[src/rtl/secuenciador_multiciclo_pkg.sv]
// Shared definitions for the multi-cycle sequencer: state encoding, opcodes,
// ALU select codes, instruction field positions and the decoded-control bundle.
// Latency: n/a (definitions only). Backpressure: n/a.
package secuenciador_multiciclo_pkg;

  typedef enum logic [2:0] {
    ST_IDLE    = 3'd0,
    ST_FETCH   = 3'd1,
    ST_DECODE  = 3'd2,
    ST_EXECUTE = 3'd3,
    ST_WRITE   = 3'd4,
    ST_HALT    = 3'd5
  } state_t;

  // Opcodes
  localparam logic [3:0] OP_AND  = 4'b0000;
  localparam logic [3:0] OP_OR   = 4'b0001;
  localparam logic [3:0] OP_ADD  = 4'b0010;
  localparam logic [3:0] OP_SUB  = 4'b0011;
  localparam logic [3:0] OP_SLT  = 4'b0100;
  localparam logic [3:0] OP_NOR  = 4'b0101;
  localparam logic [3:0] OP_SW   = 4'b0110;
  localparam logic [3:0] OP_HALT = 4'b1111;

  // ALU operation selects
  localparam logic [3:0] ALU_AND = 4'b0000;
  localparam logic [3:0] ALU_OR  = 4'b0001;
  localparam logic [3:0] ALU_ADD = 4'b0010;
  localparam logic [3:0] ALU_SUB = 4'b0110;
  localparam logic [3:0] ALU_SLT = 4'b0111;
  localparam logic [3:0] ALU_NOR = 4'b1100;

  // Instruction fields: op[19:16], spare[15], rs1[14:10], rs2[9:5], rd[4:0]
  localparam int OP_HI  = 19;
  localparam int OP_LO  = 16;
  localparam int SPARE  = 15;
  localparam int RS1_HI = 14;
  localparam int RS1_LO = 10;
  localparam int RS2_HI = 9;
  localparam int RS2_LO = 5;
  localparam int RD_HI  = 4;
  localparam int RD_LO  = 0;

  typedef struct packed {
    logic       we_rb;
    logic       write_ram;
    logic       demux;
    logic [3:0] alu_opcode;
    logic       illegal;
    logic       halt;
  } ctrl_t;

endpackage

[src/rtl/secuenciador_multiciclo_if.sv]
// Sequencer <-> instruction ROM / datapath bus. master = sequencer side.
// Latency: instr_data is valid one cycle after instr_addr. Backpressure: none.
// Ports: instr_addr/instr_data (ROM), ra1/ra2/wa (RB addresses), strobes, alu_opcode, demultiplexor.
interface secuenciador_multiciclo_if #(
  parameter int PC_W    = 5,
  parameter int INSTR_W = 20
);
  logic [PC_W-1:0]    instr_addr;
  logic [INSTR_W-1:0] instr_data;
  logic [4:0]         ra1;
  logic [4:0]         ra2;
  logic [4:0]         wa;
  logic               write_enable_RB;
  logic               read_ram;
  logic               write_ram;
  logic [3:0]         alu_opcode;
  logic               demultiplexor;

  modport master (
    output instr_addr, ra1, ra2, wa, write_enable_RB, read_ram, write_ram,
           alu_opcode, demultiplexor,
    input  instr_data
  );

  modport slave (
    input  instr_addr, ra1, ra2, wa, write_enable_RB, read_ram, write_ram,
           alu_opcode, demultiplexor,
    output instr_data
  );
endinterface

[src/rtl/secuenciador_multiciclo_decodificador_instr.sv]
// Opcode decoder: op[3:0] -> {we_rb, write_ram, demux, alu_opcode, illegal, halt}.
// Latency: combinational. Backpressure: none; outputs are ungated, the caller qualifies by state.
// Ports: op (in), ctrl (out, ctrl_t).
module decodificador_instr
  import secuenciador_multiciclo_pkg::*;
(
  input  logic [3:0] op,
  output ctrl_t      ctrl
);

  always_comb begin
    ctrl = '0;
    case (op)
      OP_AND:  begin ctrl.we_rb = 1'b1; ctrl.alu_opcode = ALU_AND; end
      OP_OR:   begin ctrl.we_rb = 1'b1; ctrl.alu_opcode = ALU_OR;  end
      OP_ADD:  begin ctrl.we_rb = 1'b1; ctrl.alu_opcode = ALU_ADD; end
      OP_SUB:  begin ctrl.we_rb = 1'b1; ctrl.alu_opcode = ALU_SUB; end
      OP_SLT:  begin ctrl.we_rb = 1'b1; ctrl.alu_opcode = ALU_SLT; end
      OP_NOR:  begin ctrl.we_rb = 1'b1; ctrl.alu_opcode = ALU_NOR; end
      OP_SW:   begin ctrl.write_ram = 1'b1; ctrl.demux = 1'b1; ctrl.alu_opcode = ALU_AND; end
      OP_HALT: ctrl.halt = 1'b1;
      default: ctrl.illegal = 1'b1;
    endcase
  end

endmodule

[src/rtl/secuenciador_multiciclo.sv]
// Multi-cycle sequencer: FETCH-DECODE-EXECUTE-WRITE per instruction, owns PC/IR/retired count/err.
// Latency: 4 cycles per non-HALT instruction; start edge to first WRITE is 4 cycles.
// Backpressure: none; ROM read is fixed 1-cycle latency, start is ignored while busy.
// Ports: clk, rst (sync, active-high), start, bus (master), busy, done, err, instr_count.
module secuenciador_multiciclo
  import secuenciador_multiciclo_pkg::*;
#(
  parameter int PC_W    = 5,
  parameter int INSTR_W = 20,
  parameter int CNT_W   = 16
)(
  input  logic                      clk,
  input  logic                      rst,
  input  logic                      start,
  secuenciador_multiciclo_if.master bus,
  output logic                      busy,
  output logic                      done,
  output logic                      err,
  output logic [CNT_W-1:0]          instr_count
);

  state_t             state;
  logic [PC_W-1:0]    pc;
  logic [INSTR_W-1:0] ir;
  logic [4:0]         ra1_q, ra2_q, wa_q;
  logic [3:0]         alu_q;
  logic               demux_q, we_rb_q, wr_ram_q;
  logic [3:0]         dec_op;
  ctrl_t              ctrl;
  logic               unused_spare;

  // In DECODE the IR is still being loaded, so decode straight from the ROM
  // data; in every later state the IR is the source.
  assign dec_op = (state == ST_DECODE) ? bus.instr_data[OP_HI:OP_LO] : ir[OP_HI:OP_LO];

  decodificador_instr u_dec (
    .op   (dec_op),
    .ctrl (ctrl)
  );

  assign bus.instr_addr    = pc;
  assign bus.ra1           = ra1_q;
  assign bus.ra2           = ra2_q;
  assign bus.wa            = wa_q;
  assign bus.alu_opcode    = alu_q;
  assign bus.demultiplexor = demux_q;
  // A reset arriving during WRITE must stop the write landing on that edge.
  assign bus.write_enable_RB = we_rb_q & ~rst;
  assign bus.write_ram       = wr_ram_q & ~rst;
  assign bus.read_ram        = 1'b0;
  assign unused_spare        = ir[SPARE];

  always_ff @(posedge clk) begin
    if (rst) begin
      state       <= ST_IDLE;
      pc          <= '0;
      ir          <= '0;
      instr_count <= '0;
      err         <= 1'b0;
      busy        <= 1'b0;
      done        <= 1'b0;
      ra1_q       <= '0;
      ra2_q       <= '0;
      wa_q        <= '0;
      alu_q       <= '0;
      demux_q     <= 1'b0;
      we_rb_q     <= 1'b0;
      wr_ram_q    <= 1'b0;
    end else begin
      case (state)
        ST_IDLE, ST_HALT: begin
          if (start) begin
            pc          <= '0;
            instr_count <= '0;
            err         <= 1'b0;
            busy        <= 1'b1;
            done        <= 1'b0;
            state       <= ST_FETCH;
          end
        end
        ST_FETCH: state <= ST_DECODE;
        ST_DECODE: begin
          ir <= bus.instr_data;
          if (ctrl.halt) begin
            busy  <= 1'b0;
            done  <= 1'b1;
            state <= ST_HALT;
          end else begin
            // Addresses, ALU select and demux become visible in EXECUTE.
            ra1_q   <= bus.instr_data[RS1_HI:RS1_LO];
            ra2_q   <= bus.instr_data[RS2_HI:RS2_LO];
            wa_q    <= bus.instr_data[RD_HI:RD_LO];
            alu_q   <= ctrl.alu_opcode;
            demux_q <= ctrl.demux;
            state   <= ST_EXECUTE;
          end
        end
        ST_EXECUTE: begin
          we_rb_q  <= ctrl.we_rb;
          wr_ram_q <= ctrl.write_ram;
          err      <= err | ctrl.illegal;
          state    <= ST_WRITE;
        end
        ST_WRITE: begin
          we_rb_q  <= 1'b0;
          wr_ram_q <= 1'b0;
          ra1_q    <= '0;
          ra2_q    <= '0;
          wa_q     <= '0;
          alu_q    <= '0;
          demux_q  <= 1'b0;
          pc       <= pc + PC_W'(1);
          if (instr_count != {CNT_W{1'b1}})
            instr_count <= instr_count + CNT_W'(1);
          state    <= ST_FETCH;
        end
        default: begin
          state    <= ST_IDLE;
          busy     <= 1'b0;
          done     <= 1'b0;
          we_rb_q  <= 1'b0;
          wr_ram_q <= 1'b0;
          demux_q  <= 1'b0;
          alu_q    <= '0;
        end
      endcase
    end
  end

endmodule
[src/flat_wrapper.sv]
// flat-port wrapper written by rule: the top's interface ports become plain ports
module secuenciador_multiciclo_flat import secuenciador_multiciclo_pkg::*;
#(
  parameter int PC_W    = 5,
  parameter int INSTR_W = 20,
  parameter int CNT_W   = 16
)
  (clk, rst, start, busy, done, err, instr_count, bus_instr_addr, bus_ra1, bus_ra2, bus_wa, bus_write_enable_RB, bus_read_ram, bus_write_ram, bus_alu_opcode, bus_demultiplexor, bus_instr_data);
  secuenciador_multiciclo_if #(.PC_W(PC_W), .INSTR_W(INSTR_W)) bus_i ();
  input  logic clk;
  input  logic rst;
  input  logic start;
  output logic busy;
  output logic done;
  output logic err;
  output logic [CNT_W-1:0] instr_count;
  output wire logic [$bits(bus_i.instr_addr)-1:0] bus_instr_addr;
  output wire logic [$bits(bus_i.ra1)-1:0] bus_ra1;
  output wire logic [$bits(bus_i.ra2)-1:0] bus_ra2;
  output wire logic [$bits(bus_i.wa)-1:0] bus_wa;
  output wire logic [$bits(bus_i.write_enable_RB)-1:0] bus_write_enable_RB;
  output wire logic [$bits(bus_i.read_ram)-1:0] bus_read_ram;
  output wire logic [$bits(bus_i.write_ram)-1:0] bus_write_ram;
  output wire logic [$bits(bus_i.alu_opcode)-1:0] bus_alu_opcode;
  output wire logic [$bits(bus_i.demultiplexor)-1:0] bus_demultiplexor;
  input wire logic [$bits(bus_i.instr_data)-1:0] bus_instr_data;
  assign bus_instr_addr = bus_i.instr_addr;
  assign bus_ra1 = bus_i.ra1;
  assign bus_ra2 = bus_i.ra2;
  assign bus_wa = bus_i.wa;
  assign bus_write_enable_RB = bus_i.write_enable_RB;
  assign bus_read_ram = bus_i.read_ram;
  assign bus_write_ram = bus_i.write_ram;
  assign bus_alu_opcode = bus_i.alu_opcode;
  assign bus_demultiplexor = bus_i.demultiplexor;
  assign bus_i.instr_data = bus_instr_data;
  secuenciador_multiciclo #(.PC_W(PC_W), .INSTR_W(INSTR_W), .CNT_W(CNT_W)) u_core (.clk(clk), .rst(rst), .start(start), .bus(bus_i), .busy(busy), .done(done), .err(err), .instr_count(instr_count));
endmodule
[config.mk]
export PLATFORM = ihp-sg13g2
export DESIGN_NAME = secuenciador_multiciclo_flat
export DESIGN_NICKNAME = d
export VERILOG_FILES = /design/src/rtl/secuenciador_multiciclo_pkg.sv /design/src/rtl/secuenciador_multiciclo_if.sv /design/src/rtl/secuenciador_multiciclo_decodificador_instr.sv /design/src/rtl/secuenciador_multiciclo.sv /design/src/flat_wrapper.sv
export SDC_FILE = /design/constraint.sdc
export NUM_CORES = 1
export LEC_CHECK = 0
export ABC_CLOCK_PERIOD_IN_PS = 1600
export BUFFER_PORTS_ARGS = -buffer_cell sg13g2_buf_4
export CAP_MARGIN = 0
export CORE_MARGIN = 25
export CORE_UTILIZATION = 55
export CTS_BUF_LIST = sg13g2_buf_4 sg13g2_buf_8 sg13g2_buf_16
export CTS_CLUSTER_DIAMETER = 30
export DETAILED_ROUTE_END_ITERATION = 10
export GPL_ROUTABILITY_DRIVEN = 0
export PLACE_DENSITY = 0.82
export SYNTH_ARGS = -nofsm -noshare
export SYNTH_HDL_FRONTEND = slang
export SYNTH_SLANG_ARGS = --single-unit
export TNS_END_PERCENT = 30
[constraint.sdc]
create_clock -name clk -period 1.6 [get_ports clk]
set_input_delay 0.16 -clock clk [delete_from_list [all_inputs] [get_ports clk]]
set_output_delay 0.16 -clock clk [all_outputs]
set_load 0.02 [all_outputs]
# ---- Yosys cells after proc, flatten, opt, wreduce, memory -nomap -nowiden
# Index checks and enable logic that the tools add are counted.
dict set report op_classes {
  bitwise 6
  add_sub_neg 2
  n_eq_ne 17
  reduce_logical 17
  n_mux 33
}
# op n
set op_table {}
lappend op_table {{$pmux 5 s2} 4}
lappend op_table {{$mux 16} 2}
lappend op_table {{$pmux 16 s2} 1}
lappend op_table {{$mux 5} 4}
lappend op_table {{$pmux 4 s5} 1}
lappend op_table {{$add 16x1->16 const B} 1}
lappend op_table {{$ne 16x16->1 const B} 1}
lappend op_table {{$pmux 3 s5} 1}
lappend op_table {{$eq 4x3->1 const B} 3}
lappend op_table {{$eq 4x2->1 const B} 2}
lappend op_table {{$mux 1} 8}
lappend op_table {{$mux 4} 2}
lappend op_table {{$pmux 1 s2} 4}
lappend op_table {{$pmux 4 s2} 1}
lappend op_table {{$reduce_and 2->1} 4}
lappend op_table {{$reduce_or 4->1} 2}
lappend op_table {{$reduce_or 8->1} 1}
lappend op_table {{$eq 3x2->1 const B} 2}
lappend op_table {{$eq 3x3->1 const B} 2}
lappend op_table {{$mux 3} 2}
lappend op_table {{$pmux 1 s3} 2}
lappend op_table {{$reduce_and 3->1} 2}
lappend op_table {{$reduce_bool 2->1} 3}
lappend op_table {{$reduce_or 6->1} 1}
lappend op_table {{14 further kinds} 19}
dict set report word_totals {
  elab_cells 89
  register_bits 69
  in_bits 23
}

# ---- Depth between registers and ports, before layout
# Gate-level depths: netlist (run 1).
dict set report depth {
  ltp_word 7
  mapped_depth 7
  depth_no_buf 5
}

# ---- Cells and area by module
# Synthesis (run 1) repeated with hierarchy kept, for this count alone.
dict set report unflattened {
  hier_cells 314
  hier_area_um2 5022.1
}
# mod cells_per_inst seq_area_each_um2 area_per_inst_um2 n_inst
set by_module_without_submodules {}
lappend by_module_without_submodules {secuenciador_multiciclo 295 2596.4 4842.5 1}
lappend by_module_without_submodules {decodificador_instr 19 0.0 179.6 1}

# ---- Worst setup path after synthesis (run 1)
# Ideal clock, no wire load.
dict set report synth_path {
  path_type {reg2reg}
  startpoint {reg u_core.instr_count[0]}
  endpoint {reg u_core.instr_count[12]}
  arrival_time_ns 1.012
  path_buffers 2
  path_slack_ns 0.461
  stages_incl_launch_ff 8
  setup_ns 0.126
  cell_sequence {dfrbpq_1 > and3_1 > buf_4 > nand3_1 > o21ai_1 > buf_4 > o21ai_1 > a21oi_1}
}
dict set report synth_via {
  elab_chain_cells 3
  word_cells_on_any_way 6
  classes_between {1 x add/sub; 2 x eq/ne; 2 x mux; 1 x reduce/logical}
}
# element line
set synth_rtl {}
lappend synth_rtl {{start, declared} secuenciador_multiciclo.sv:19} ;# output logic [CNT_W-1:0] instr_count
lappend synth_rtl {{start signal, assigned} secuenciador_multiciclo.sv:114} ;# instr_count <= instr_count + CNT_W'(1);
lappend synth_rtl {{$add 16x1->16 or $ne 16x16->1 (tied branches)} {secuenciador_multiciclo.sv:114, secuenciador_multiciclo.sv:113}}
lappend synth_rtl {{$mux 16 or $ne 2x1->1 (tied branches)} n/a}
lappend synth_rtl {{$pmux 16 s2 or $reduce_and 3->1 (tied branches)} n/a}
# Parallel ways exist; a longest one is shown, timed or not. The select of a mux whose other input is x is not followed.
# A chain may end at the register's enable or synchronous reset.

# ---- Worst setup path in the final report (run 1)
dict set report layout_path {
  startpoint {reg u_core.state[1]}
  endpoint {reg u_core.err}
}
dict set report layout_via {
  elab_chain_cells 7
  word_cells_on_any_way 21
  classes_between {11 x eq/ne; 3 x mux; 1 x bitwise; 6 x reduce/logical}
}
# element line
set layout_rtl {}
lappend layout_rtl {{start, declared} secuenciador_multiciclo.sv:22} ;# state_t state;
lappend layout_rtl {{start signal, assigned} secuenciador_multiciclo.sv:55} ;# state <= ST_IDLE;
lappend layout_rtl {{start signal, assigned} secuenciador_multiciclo.sv:78} ;# state <= ST_FETCH;
lappend layout_rtl {{start signal, assigned} secuenciador_multiciclo.sv:81} ;# ST_FETCH: state <= ST_DECODE;
lappend layout_rtl {{$eq 3x2->1} secuenciador_multiciclo.sv:34} ;# assign dec_op = (state == ST_DECODE) ? bus.instr_data[OP_HI:OP_LO] : ir[OP_HI:OP_LO];
lappend layout_rtl {{$mux 4} secuenciador_multiciclo.sv:34}
lappend layout_rtl {{$eq 4x4->1 (tied with other cells)} secuenciador_multiciclo_decodificador_instr.sv:13} ;# case (op)
lappend layout_rtl {{$reduce_or 8->1 (no source line)} n/a}
lappend layout_rtl {{$mux 1} secuenciador_multiciclo_decodificador_instr.sv:13}
lappend layout_rtl {{$or 1x1->1} secuenciador_multiciclo.sv:101} ;# err <= err | ctrl.illegal;
lappend layout_rtl {{$pmux 1 s2} secuenciador_multiciclo.sv:70} ;# case (state)
lappend layout_rtl {{end signal, assigned} secuenciador_multiciclo.sv:101}
lappend layout_rtl {{end, declared} secuenciador_multiciclo.sv:18} ;# output logic err,
# Parallel ways exist; a longest one is shown, timed or not.

==> metrics.md, run 1 <==
| Metric | Value |
|---|---|
| Final setup violation count | `0` |
| Gr usage total | `0.0712` |
| First-pass GRT wire length | `roughly 18000 um` |
| Ranking of synthesized cells by area | `dfrbpq_1, a21oi_1, nand2_1` |
| TritonCTS clock tree | `done` |
| Synth top area share | `0.488` |
| Slew HR | `0.864` |
| Die height | `around 150 um` |
| Transition time of the tightest slew-check pin | `between 0.3 and 0.4 ns` |
| # diodes | `0` |
| # rows | `25` |
| H-Tree Depth | `3` |
| Synth Register Bits | `53` |
| Die footprint | `0.0220 mm^2` |
| Simple-gate area share of the yosys netlist | `0.276` |
| Most used flip-flop cell after synthesis | `dfrbpq_1` |
| Die Span X | `between 100 and 150 um` |
| Clock sink count | `53` |
| DRC | `0` |
| Largest area contributor in the netlist | `dfrbpq_1` |
| Via/cell ratio | `between 5 and 6` |
| Well Taps | `0` |
| Fin. max-slew vios | `0` |
| CTS Buf Count | `9` |
| Detailed-route via count | `2763` |
| Crit path kind | `reg2reg` |
| Peak VDD IR | `approximately 3500 uV` |
| IO buf count | `67` |
| Total negative slack | `0 ns` |
| Starting Density | `0.575` |
| Sequential fraction of the synthesis area | `0.488` |
| Largest net degree at the start of global routing | `9` |
| Crit path arrival time | `between 1.5 and 2 ns` |
| Main combinational cell family by area after synthesis | `simple AND/OR/NAND/NOR gates` |
| Ys Warns | `1` |
| GRT overflow | `0` |
| Minimum clock period after layout | `about 1.4 ns` |
| Max Fclk | `between 600 and 700 MHz` |
| Endpoint class of the critical path | `flip-flop` |
| Xor/xnor share of the synthesized area | `0.0191` |
| Max incr delay on CP | `0.24 ns` |
| Core Area | `0.00925 mm^2` |
| Synth unique cells | `37` |
| Share of cells above drive strength 1 | `0.182` |
| CTS Hold Bufs | `0` |
| Largest fanout on the critical path | `6` |
| Mapped Avg Cell Area | `between 15 and 20 um^2` |
| Clk root buf | `buf_4` |
| Post-Route WL | `approximately 11000 um` |
| CP Launch Point | `u_core.state[1]` |
| CTS resizes | `0` |
| Post-synthesis cell count | `344` |
| ANT nets after route | `0` |
| Initial DRC Count | `230` |
| Final nets | `roughly 510` |
| Top Ports | `70` |
| Vias in the first global route | `roughly 2800` |
| DRT Pass-1 Iters | `4` |
| Final Hold Viols | `0` |
| Fin Clk Skew | `approximately 0.0044 ns` |
| RSZ-0062 raised after global routing | `false` |
| Clock Tree Buf Depth | `2` |
| Final period util | `0.901` |
| Mux contribution to synthesized area | `0.00682` |
| CTS clk-pin slew, worst paths | `0.05 ns` |
| Initial antenna violation count | `0` |
| Area Growth Syn to Fin | `28.0%` |
| Reg2reg start | `u_core.state[1]` |
| Hold crit path type | `in2reg` |
| Outcome | `finished clean` |
| Total of max-cap violations | `0` |
| Max-fanout violation count | `0` |
| Crit-path cells | `buf_1 -> nand2b_1 -> nor2_1 -> mux2_1 -> xnor2_1 -> a221oi_1` |
| Synthesized cell area | `0.00532 mm^2` |
| Crit path required time | `~1.7 ns` |
| Worst Hold Launch | `bus_instr_data[1]` |
| Static leakage | `0.188 uW` |
| Critical Path Slowest Stage Cell | `mux2_1` |
| Fin util | `0.736` |
| Detailed placement HPWL | `just under 9000 um` |
| Post-DR wirelength/cell | `between 20 and 25 um` |
| Clock latency on the worst-skew pair | `0.23 ns` |
| Compound-gate portion of the synthesized area | `0.151` |
| Postcts setup bufs | `0` |
| PwrDens | `between 300 and 400 mW/mm^2` |
| Crit start category | `flip-flop` |
-- power by group --
group	switching (uW)	internal [uW]	total, uW
clock network	275	213	488
registers	15.8	1830	1850
logic	158	108	266
total	449	2150	2600
-- routing by layer --
metal   track usage  vias to the layer above  routed length [um]
Metal3        0.107                       93                4760
Metal4      0.00147                        0                 474
Metal5            0                        -                   0
Metal1            -                     1454                   -
Metal2        0.185                     1216                5800
-- layout make-up --
class | count | area [um^2]
Tie cell | 54 | 392
Fill cell | 451 | 2440
Clock inverter | 3 | 16.3
Multi-Input combinational cell | 252 | 2410
Clock buffer | 9 | 131
Timing Repair Buffer | 94 | 1170
Inverter | 18 | 99.8
Sequential cell | 53 | 2600
-- synthesized netlist by cell type, drive strengths merged (7+ instances only) --
| library cell | number |
|---|---|
| a21oi | 40 |
| and2 | 11 |
| buf | 19 |
| dfrbpq | 53 |
| inv | 18 |
| nand2 | 44 |
| nand3 | 16 |
| nand4 | 12 |
| nor2 | 32 |
| nor2b | 7 |
| nor3 | 12 |
| o21ai | 26 |
| or2 | 7 |
-- cells by family (layout without fill, tap and decap cells) --
kind of cell	Yosys count	count (layout)
flip-flops	53	53
XOR/XNOR	7	7
multiplexers	2	2
AO/OA/AOI/OAI	82	82
other	2	54
AND/OR/NAND/NOR	161	161
buffers and inverters	37	124
-- through the flow --
stage                     setup WS [ns]  instance area [um^2]  instances  hold WS [ns]  power (uW)
after CTS                         0.185                  6810        483        0.0848        2620
after detailed placement          0.212                  6670        471         0.295        2140
after global placement            0.223                  6670        471         0.289        2130
final                             0.159                  6810        483        0.0952        2600
after global routing             0.0646                  6810        483        0.0676        2700
after floorplan                   0.461                  5700        396         0.261        2040
-- critical path, delay by kind of cell, from the launching register on --
kind | cells | cell delay [ns]
AOI/OAI and AO/OA | 1 | 0.16
xor gates and xnor gates | 1 | 0.11
muxes | 1 | 0.24
DFF | 1 | 0.23
and+or+nand+nor | 2 | 0.40
buffers and inverters | 1 | 0.15
-- layout by cell type (no fill, tap or decap), types with 2 or more instances in the layout --
master	n
a21o_1	5
a21oi_1	40
a221oi_1	6
a22oi_1	5
and2_1	11
and3_1	2
and4_1	4
buf_1	27
buf_4	76
dfrbpq_1	53
inv_1	20
mux2_1	2
nand2_1	41
nand2_2	3
nand2b_1	4
nand3_1	16
nand3b_1	4
nand4_1	12
nor2_1	31
nor2b_1	6
nor3_1	7
nor3_2	5
nor4_1	3
o21ai_1	26
or2_1	7
tiehi	53
xnor2_1	2
xor2_1	5
-- final timing paths --
path | slack [ns] | cells past startpoint | endpoint
min reg2reg | 0.30 | 2 | u_core.bus.demultiplexor
max | 0.16 | 6 | u_core.err
min | 0.1 | 3 | u_core.bus.wa[1]
max reg2reg | 0.16 | 6 | u_core.err
-- state kept, by name, summed over array words and instances (netlist names), 3 cells and up --
name	cells
u_core.bus.instr_addr	5
u_core.ir	4
u_core.bus.ra2	5
u_core.bus.alu_opcode	4
u_core.state	3
u_core.instr_count	16
u_core.bus.wa	5
u_core.bus.ra1	5
(Power assumes the default switching activity.)
==> run 2, diff against run 1 <==
--- a/config.mk
+++ b/config.mk
@@ -7,3 +7,3 @@
 export LEC_CHECK = 0
-export ABC_CLOCK_PERIOD_IN_PS = 1600
+export ABC_CLOCK_PERIOD_IN_PS = 1500
 export BUFFER_PORTS_ARGS = -buffer_cell sg13g2_buf_4
==> constraint.sdc (replaced) <==
create_clock -name clk -period 1.5 [get_ports clk]
set_input_delay 0.15 -clock clk [delete_from_list [all_inputs] [get_ports clk]]
set_output_delay 0.15 -clock clk [all_outputs]
set_load 0.05 [all_outputs]
==> run 2 against run 1 <==
Sequential share of layout area decreased by 0.29 points. Via count increased by 1.3%. Sequential power increased by 6%. Routed wire length increased by 3.9%. Critical path type unchanged.
==> metrics.md, run 2 (synthesized netlist as in run 1, its figures left out) <==
| Metric | Value |
|---|---|
| Fin Clk Skew | `0.00885 ns (+0.00444 ns)` |
| # fillers | `470 (+4.2%)` |
| Fin. max-slew vios | `0 (unchanged)` |
| Minimum clock period after layout | `1.31 ns (-0.129 ns)` |
| Post-DR wirelength/cell | `23.4 um (+2.4%)` |
| Core Area | `0.00925 mm^2 (unchanged)` |
| Die height | `148 um (unchanged)` |
| Final nets | `512 (+1.4%)` |
| GRT overflow | `0 (unchanged)` |
| Postcts setup bufs | `0 (unchanged)` |
| Crit start category | `flip-flop` |
| Static leakage | `0.181 uW (-3.6%)` |
| PwrDens | `411 mW/mm^2 (+7.5%)` |
| Most frequent cells in the layout | `buf_4, dfrbpq_1, tiehi` |
| Crit-path cells | `buf_1 -> buf_1 -> nor2b_2 -> nand2_2 -> buf_1 -> a21o_1 -> and2_1 -> a21oi_1` |
| Total of max-cap violations | `0 (unchanged)` |
| # rows | `25 (unchanged)` |
| Detailed-route via count | `2799 (+1.3%)` |
| First-pass GRT wire length | `18300 um (+3.1%)` |
| Crit path arrival time | `1.41 ns (-0.12 ns)` |
| Max Fclk | `762 MHz (+9.8%)` |
| IO buf count | `67 (unchanged)` |
| CTS Hold Bufs | `0 (unchanged)` |
| Starting Density | `0.575 (unchanged)` |
| P_sw | `520 uW (+16%)` |
| CTS clk-pin slew, worst paths | `0.06 ns (about the same)` |
| Max incr delay on CP | `0.19 ns (-0.05 ns)` |
| Die footprint | `0.0220 mm^2 (unchanged)` |
| Max-fanout violation count | `0 (unchanged)` |
| H-Tree Depth | `3 (unchanged)` |
| Clock latency on the worst-skew pair | `0.23 ns (about the same)` |
| Post-Route WL | `11500 um (+3.9%)` |
| Via/cell ratio | `5.71 (-0.14%)` |
| Slew HR | `0.863 (about the same)` |
| Transition time of the tightest slew-check pin | `0.342 ns (+0.000277 ns)` |
| Largest net degree at the start of global routing | `9 (unchanged)` |
| TritonCTS clock tree | `done` |
| Endpoint class of the critical path | `flip-flop` |
| Largest register by flop count | `u_core.instr_count` |
| Gr usage total | `0.0737 (+0.00243)` |
| Place WS | `0.229 ns (+0.0169 ns)` |
| Final Hold Viols | `0 (unchanged)` |
| Fin area | `0.00687 mm^2 (+0.77%)` |
| Peak VDD IR | `6670 uV (+91%)` |
| Well Taps | `0 (unchanged)` |
| Total negative slack | `0 ns (unchanged)` |
| Area Growth Syn to Fin | `29.0%` |
| Initial DRC Count | `209 (-9.1%)` |
| Die Span X | `148 um (unchanged)` |
| RSZ-0062 raised after global routing | `false` |
| Critical Path Slowest Stage Cell | `dfrbpq_1` |
| CTS Buf Count | `9 (unchanged)` |
| Clock sink count | `53 (unchanged)` |
| CTS resizes | `0 (unchanged)` |
| Top Ports | `70 (unchanged)` |
| Setup WS post-layout | `0.188 ns (+0.0285 ns)` |
| Worst path bufs/invs | `3 (+2)` |
| Fin util | `0.742 (+0.00569)` |
| Most used cell, CP | `buf_1` |
| Largest register FFs | `16 (unchanged)` |
| Initial antenna violation count | `0 (unchanged)` |
| Hold slack final | `0.0724 ns (-0.0228 ns)` |
| DRC | `0 (unchanged)` |
| Clock Tree Buf Depth | `2 (unchanged)` |
| Clk root buf | `buf_4` |
| Crit path required time | `1.60 ns (-0.09 ns)` |
| Sw frac | `0.184 (+0.0117)` |
| Outcome | `finished clean` |
| Vias in the first global route | `2791 (-0.57%)` |
| Int Power | `2300 uW (+6.9%)` |
| Most common cell after layout, fill and taps aside | `buf_4` |
| ANT nets after route | `0 (unchanged)` |
| Largest fanout on the critical path | `7 (+1)` |
| Share of cells above drive strength 1 | `0.182 (-0.000562)` |
| Final period util | `0.875 (-0.0256)` |
| Dpl cell area | `0.00672 mm^2 (+0.79%)` |
| CP top delay family | `buffers and inverters` |
| # diodes | `0 (unchanged)` |
| Combinational Power Share | `0.114 (+0.012)` |
| Final setup violation count | `0 (unchanged)` |
| Hold crit path type | `in2reg` |
| DRT Pass-1 Iters | `4 (unchanged)` |
| Detailed placement HPWL | `9410 um (+6.4%)` |
| Crit path kind | `reg2reg` |
| Clock power share | `0.187 (about the same)` |
| Sequential cell fraction of total power | `0.699 (-0.011)` |
## run 2: cell type report
class / instances / area, um^2 / area share
Clock buffer: 9 / 131 / 0.0190
Clock inverter: 3 / 16.3 / 0.00238
Multi-Input combinational cell: 252 / 2410 / 0.351
Tie cell: 54 / 392 / 0.0571
Inverter: 18 / 99.8 / 0.0145
Sequential cell: 53 / 2600 / 0.378
Timing Repair Buffer: 101 / 1220 / 0.178
## run 2: stage by stage
stage,total power [uW],cells
floorplan,2200,396
global placement,2310,478
detailed placement,2320,478
CTS,2830,490
global route,2920,490
finish,2820,490
## run 2: worst register-to-register path, delay by kind of cell (launching register included)
family | cells | stage delay [ns]
AND/OR/NAND/NOR | 3 | 0.30
flip-flops | 1 | 0.19
AO/OA/AOI/OAI | 2 | 0.23
buffers and inverters | 3 | 0.45
## run 2: power by group through the flow
stage	clock network [uW]	registers (uW)	logic [uW]
floorplan	0	2040	166
global placement	0	2000	313
detailed placement	0	2000	319
CTS	542	1970	320
global route	593	1970	357
finish	529	1970	321
## run 2: per-layer routing
layer	GRT usage	wire, um
Metal5	0	0
Metal4	0	379
Metal3	0.104	4750
Metal2	0.203	6350
## run 2: final timing paths
check,start,endpoint,slack [ns],cells after the start
hold reg to reg,u_core.bus.demultiplexor,u_core.bus.demultiplexor,0.30,2
setup / recovery,u_core.state[1],u_core.instr_count[11],0.19,8
setup reg to reg,u_core.state[1],u_core.instr_count[11],0.19,8
hold / removal,rst,u_core.wr_ram_q,0.07,2
==> run 3, diff against run 2 <==
MAX_ROUTING_LAYER = Metal4   (was not set)
==> run 3 against run 2 <==
First-iteration DRC count is 0.48% higher. Clock skew is 0.00092 ns higher. Via count fell by 1.4%. Flip-flop and latch count did not move. Register-to-register slack about the same. Sequential power about the same. Critical path type unchanged. Maximum frequency up 0.19%. Routed wire length down 0.18%.
==> metrics.md, run 3 (synthesized netlist as in run 1, its figures left out) <==
| Metric | Value |
|---|---|
| DR WL Metal3 | `4720 um (-0.55%)` |
| Largest fanout on the critical path | `7 (unchanged)` |
| Peak VDD IR | `6670 uV (about the same)` |
| Postcts setup bufs | `0 (unchanged)` |
| Total of max-cap violations | `0 (unchanged)` |
| Final period util | `0.873 (-0.00166)` |
| Sequential cell fraction of total power | `0.699 (about the same)` |
| H-Tree Depth | `3 (unchanged)` |
| Detailed placement HPWL | `9410 um (unchanged)` |
| Area Growth Syn to Fin | `29.0% (unchanged)` |
| Minimum clock period after layout | `1.31 ns (-0.00249 ns)` |
| Most common cell after layout, fill and taps aside | `buf_4` |
| Die height | `148 um (unchanged)` |
| Hold crit path type | `in2reg` |
| CTS resizes | `0 (unchanged)` |
| Outcome | `finished clean` |
| Fin util | `0.742 (unchanged)` |
| CTS clk-pin slew, worst paths | `0.06 ns (about the same)` |
| Clock sink count | `53 (unchanged)` |
| Crit path kind | `reg2reg` |
| DRT Pass-1 Iters | `4 (unchanged)` |
| Final Hold Viols | `0 (unchanged)` |
| Grt Metal2 use | `0.204 (+0.000631)` |
| Routing usage on Metal4 | `0 (unchanged)` |
| Gr usage total | `0.102 (+0.0287)` |
| PwrDens | `411 mW/mm^2 (about the same)` |
| Sw frac | `0.184 (about the same)` |
| Clock power share | `0.187 (about the same)` |
| Well Taps | `0 (unchanged)` |
| CTS Hold Bufs | `0 (unchanged)` |
| Largest register by flop count | `u_core.instr_count` |
| Transition time of the tightest slew-check pin | `0.336 ns (-0.00635 ns)` |
| Core Area | `0.00925 mm^2 (unchanged)` |
| Metal3 GRT Util | `0.103 (-0.000483)` |
| Metal2 wire length | `6420 um (+1.2%)` |
| Crit path required time | `1.59 ns (about the same)` |
| Fin Clk Skew | `0.00977 ns (+0.000920 ns)` |
| Fin. max-slew vios | `0 (unchanged)` |
| Most frequent cells in the layout | `buf_4, dfrbpq_1, tiehi` |
| Placed cells | `478 (unchanged)` |
| # diodes | `0 (unchanged)` |
| P_sw | `520 uW (about the same)` |
| Endpoint class of the critical path | `flip-flop` |
| Post-DR wirelength/cell | `23.4 um (-0.18%)` |
| Layer carrying the most global-route usage | `Metal2` |
| Largest net degree at the start of global routing | `9 (unchanged)` |
| Detailed-route via count | `2759 (-1.4%)` |
| Metal4 wire length | `310 um (-18%)` |
| Via/cell ratio | `5.63 (-1.4%)` |
| Final nets | `512 (unchanged)` |
| Static leakage | `0.181 uW (unchanged)` |
| Clock Tree Buf Depth | `2 (unchanged)` |
| Crit path arrival time | `1.40 ns (about the same)` |
| DRC | `0 (unchanged)` |
| # rows | `25 (unchanged)` |
| Die footprint | `0.0220 mm^2 (unchanged)` |
| First-pass GRT wire length | `18400 um (+0.39%)` |
| Crit start category | `flip-flop` |
| GRT overflow | `0 (unchanged)` |
| Slew HR | `0.866 (+0.00253)` |
| Clock latency on the worst-skew pair | `0.23 ns (about the same)` |
| Die Span X | `148 um (unchanged)` |
| Starting Density | `0.575 (unchanged)` |
| TritonCTS clock tree | `done` |
| Max Fclk | `763 MHz (+0.19%)` |
| Max-fanout violation count | `0 (unchanged)` |
| ANT nets after route | `0 (unchanged)` |
| Initial antenna violation count | `0 (unchanged)` |
| Layout Cells excl Fill | `490 (unchanged)` |
| Share of cells above drive strength 1 | `0.182 (unchanged)` |
| Int Power | `2300 uW (about the same)` |
| Largest register FFs | `16 (unchanged)` |
| Top Ports | `70 (unchanged)` |
| RSZ-0062 raised after global routing | `false` |
| CTS Buf Count | `9 (unchanged)` |
| Initial DRC Count | `210 (+0.48%)` |
| Clk root buf | `buf_4` |
| Final setup violation count | `0 (unchanged)` |
| Combinational Power Share | `0.114 (about the same)` |
| IO buf count | `67 (unchanged)` |
| Vias in the first global route | `2804 (+0.47%)` |
| Post-Route WL | `11500 um (-0.18%)` |
| Total negative slack | `0 ns (unchanged)` |
run 3: final cells by class:
type / count / area (um^2)
flip-flops and latches: 53 / 2600
multi-input cells: 252 / 2410
fillers: 470 / 2390
repair buffers: 101 / 1220
tie cells: 54 / 392
clock buffers: 9 / 131
inverters: 18 / 99.8
clock inverters: 3 / 16.3
run 3: critical path, cell delays in order, from the launching register on:
cell	delay [ns]
dfrbpq_1	0.19
buf_1	0.11
buf_1	0.16
nor2b_2	0.10
nand2_2	0.13
buf_1	0.18
a21o_1	0.15
a221oi_1	0.14
run 3: stage by stage:
| stage | total power, uW | setup slack (ns) | hold WS [ns] | area, um^2 |
|---|---|---|---|---|
| CTS | 2830 | 0.202 | 0.0614 | 6870 |
| global placement | 2310 | 0.255 | 0.288 | 6720 |
| global route | 2920 | 0.0830 | 0.0550 | 6870 |
| detailed placement | 2320 | 0.229 | 0.296 | 6720 |
| finish | 2820 | 0.190 | 0.0746 | 6870 |
| floorplan | 2200 | 0.243 | 0.251 | 5700 |
run 3: final timing paths:
path	start	endpoint	slack, ns	cells after the start
setup / recovery	u_core.state[1]	u_core.instr_count[10]	0.19	7
setup reg to reg	u_core.state[1]	u_core.instr_count[10]	0.19	7
hold / removal	rst	u_core.wr_ram_q	0.07	2
hold reg to reg	u_core.bus.demultiplexor	u_core.bus.demultiplexor	0.30	2
run 3: routing by layer:
layer	share of wire	up-vias
Metal2	0.56	1222
Metal3	0.41	63
Metal1	-	1474
Metal5	0	-
Metal4	0.027	0
run 3: power by group through the flow:
stage / combinational, uW / clock [uW] / sequential, uW
2_1_floorplan: 166 / 0 / 2040
3_3_place_gp: 313 / 0 / 2000
3_5_place_dp: 319 / 0 / 2000
4_1_cts: 320 / 542 / 1970
5_1_grt: 357 / 595 / 1970
6_report: 322 / 529 / 1970
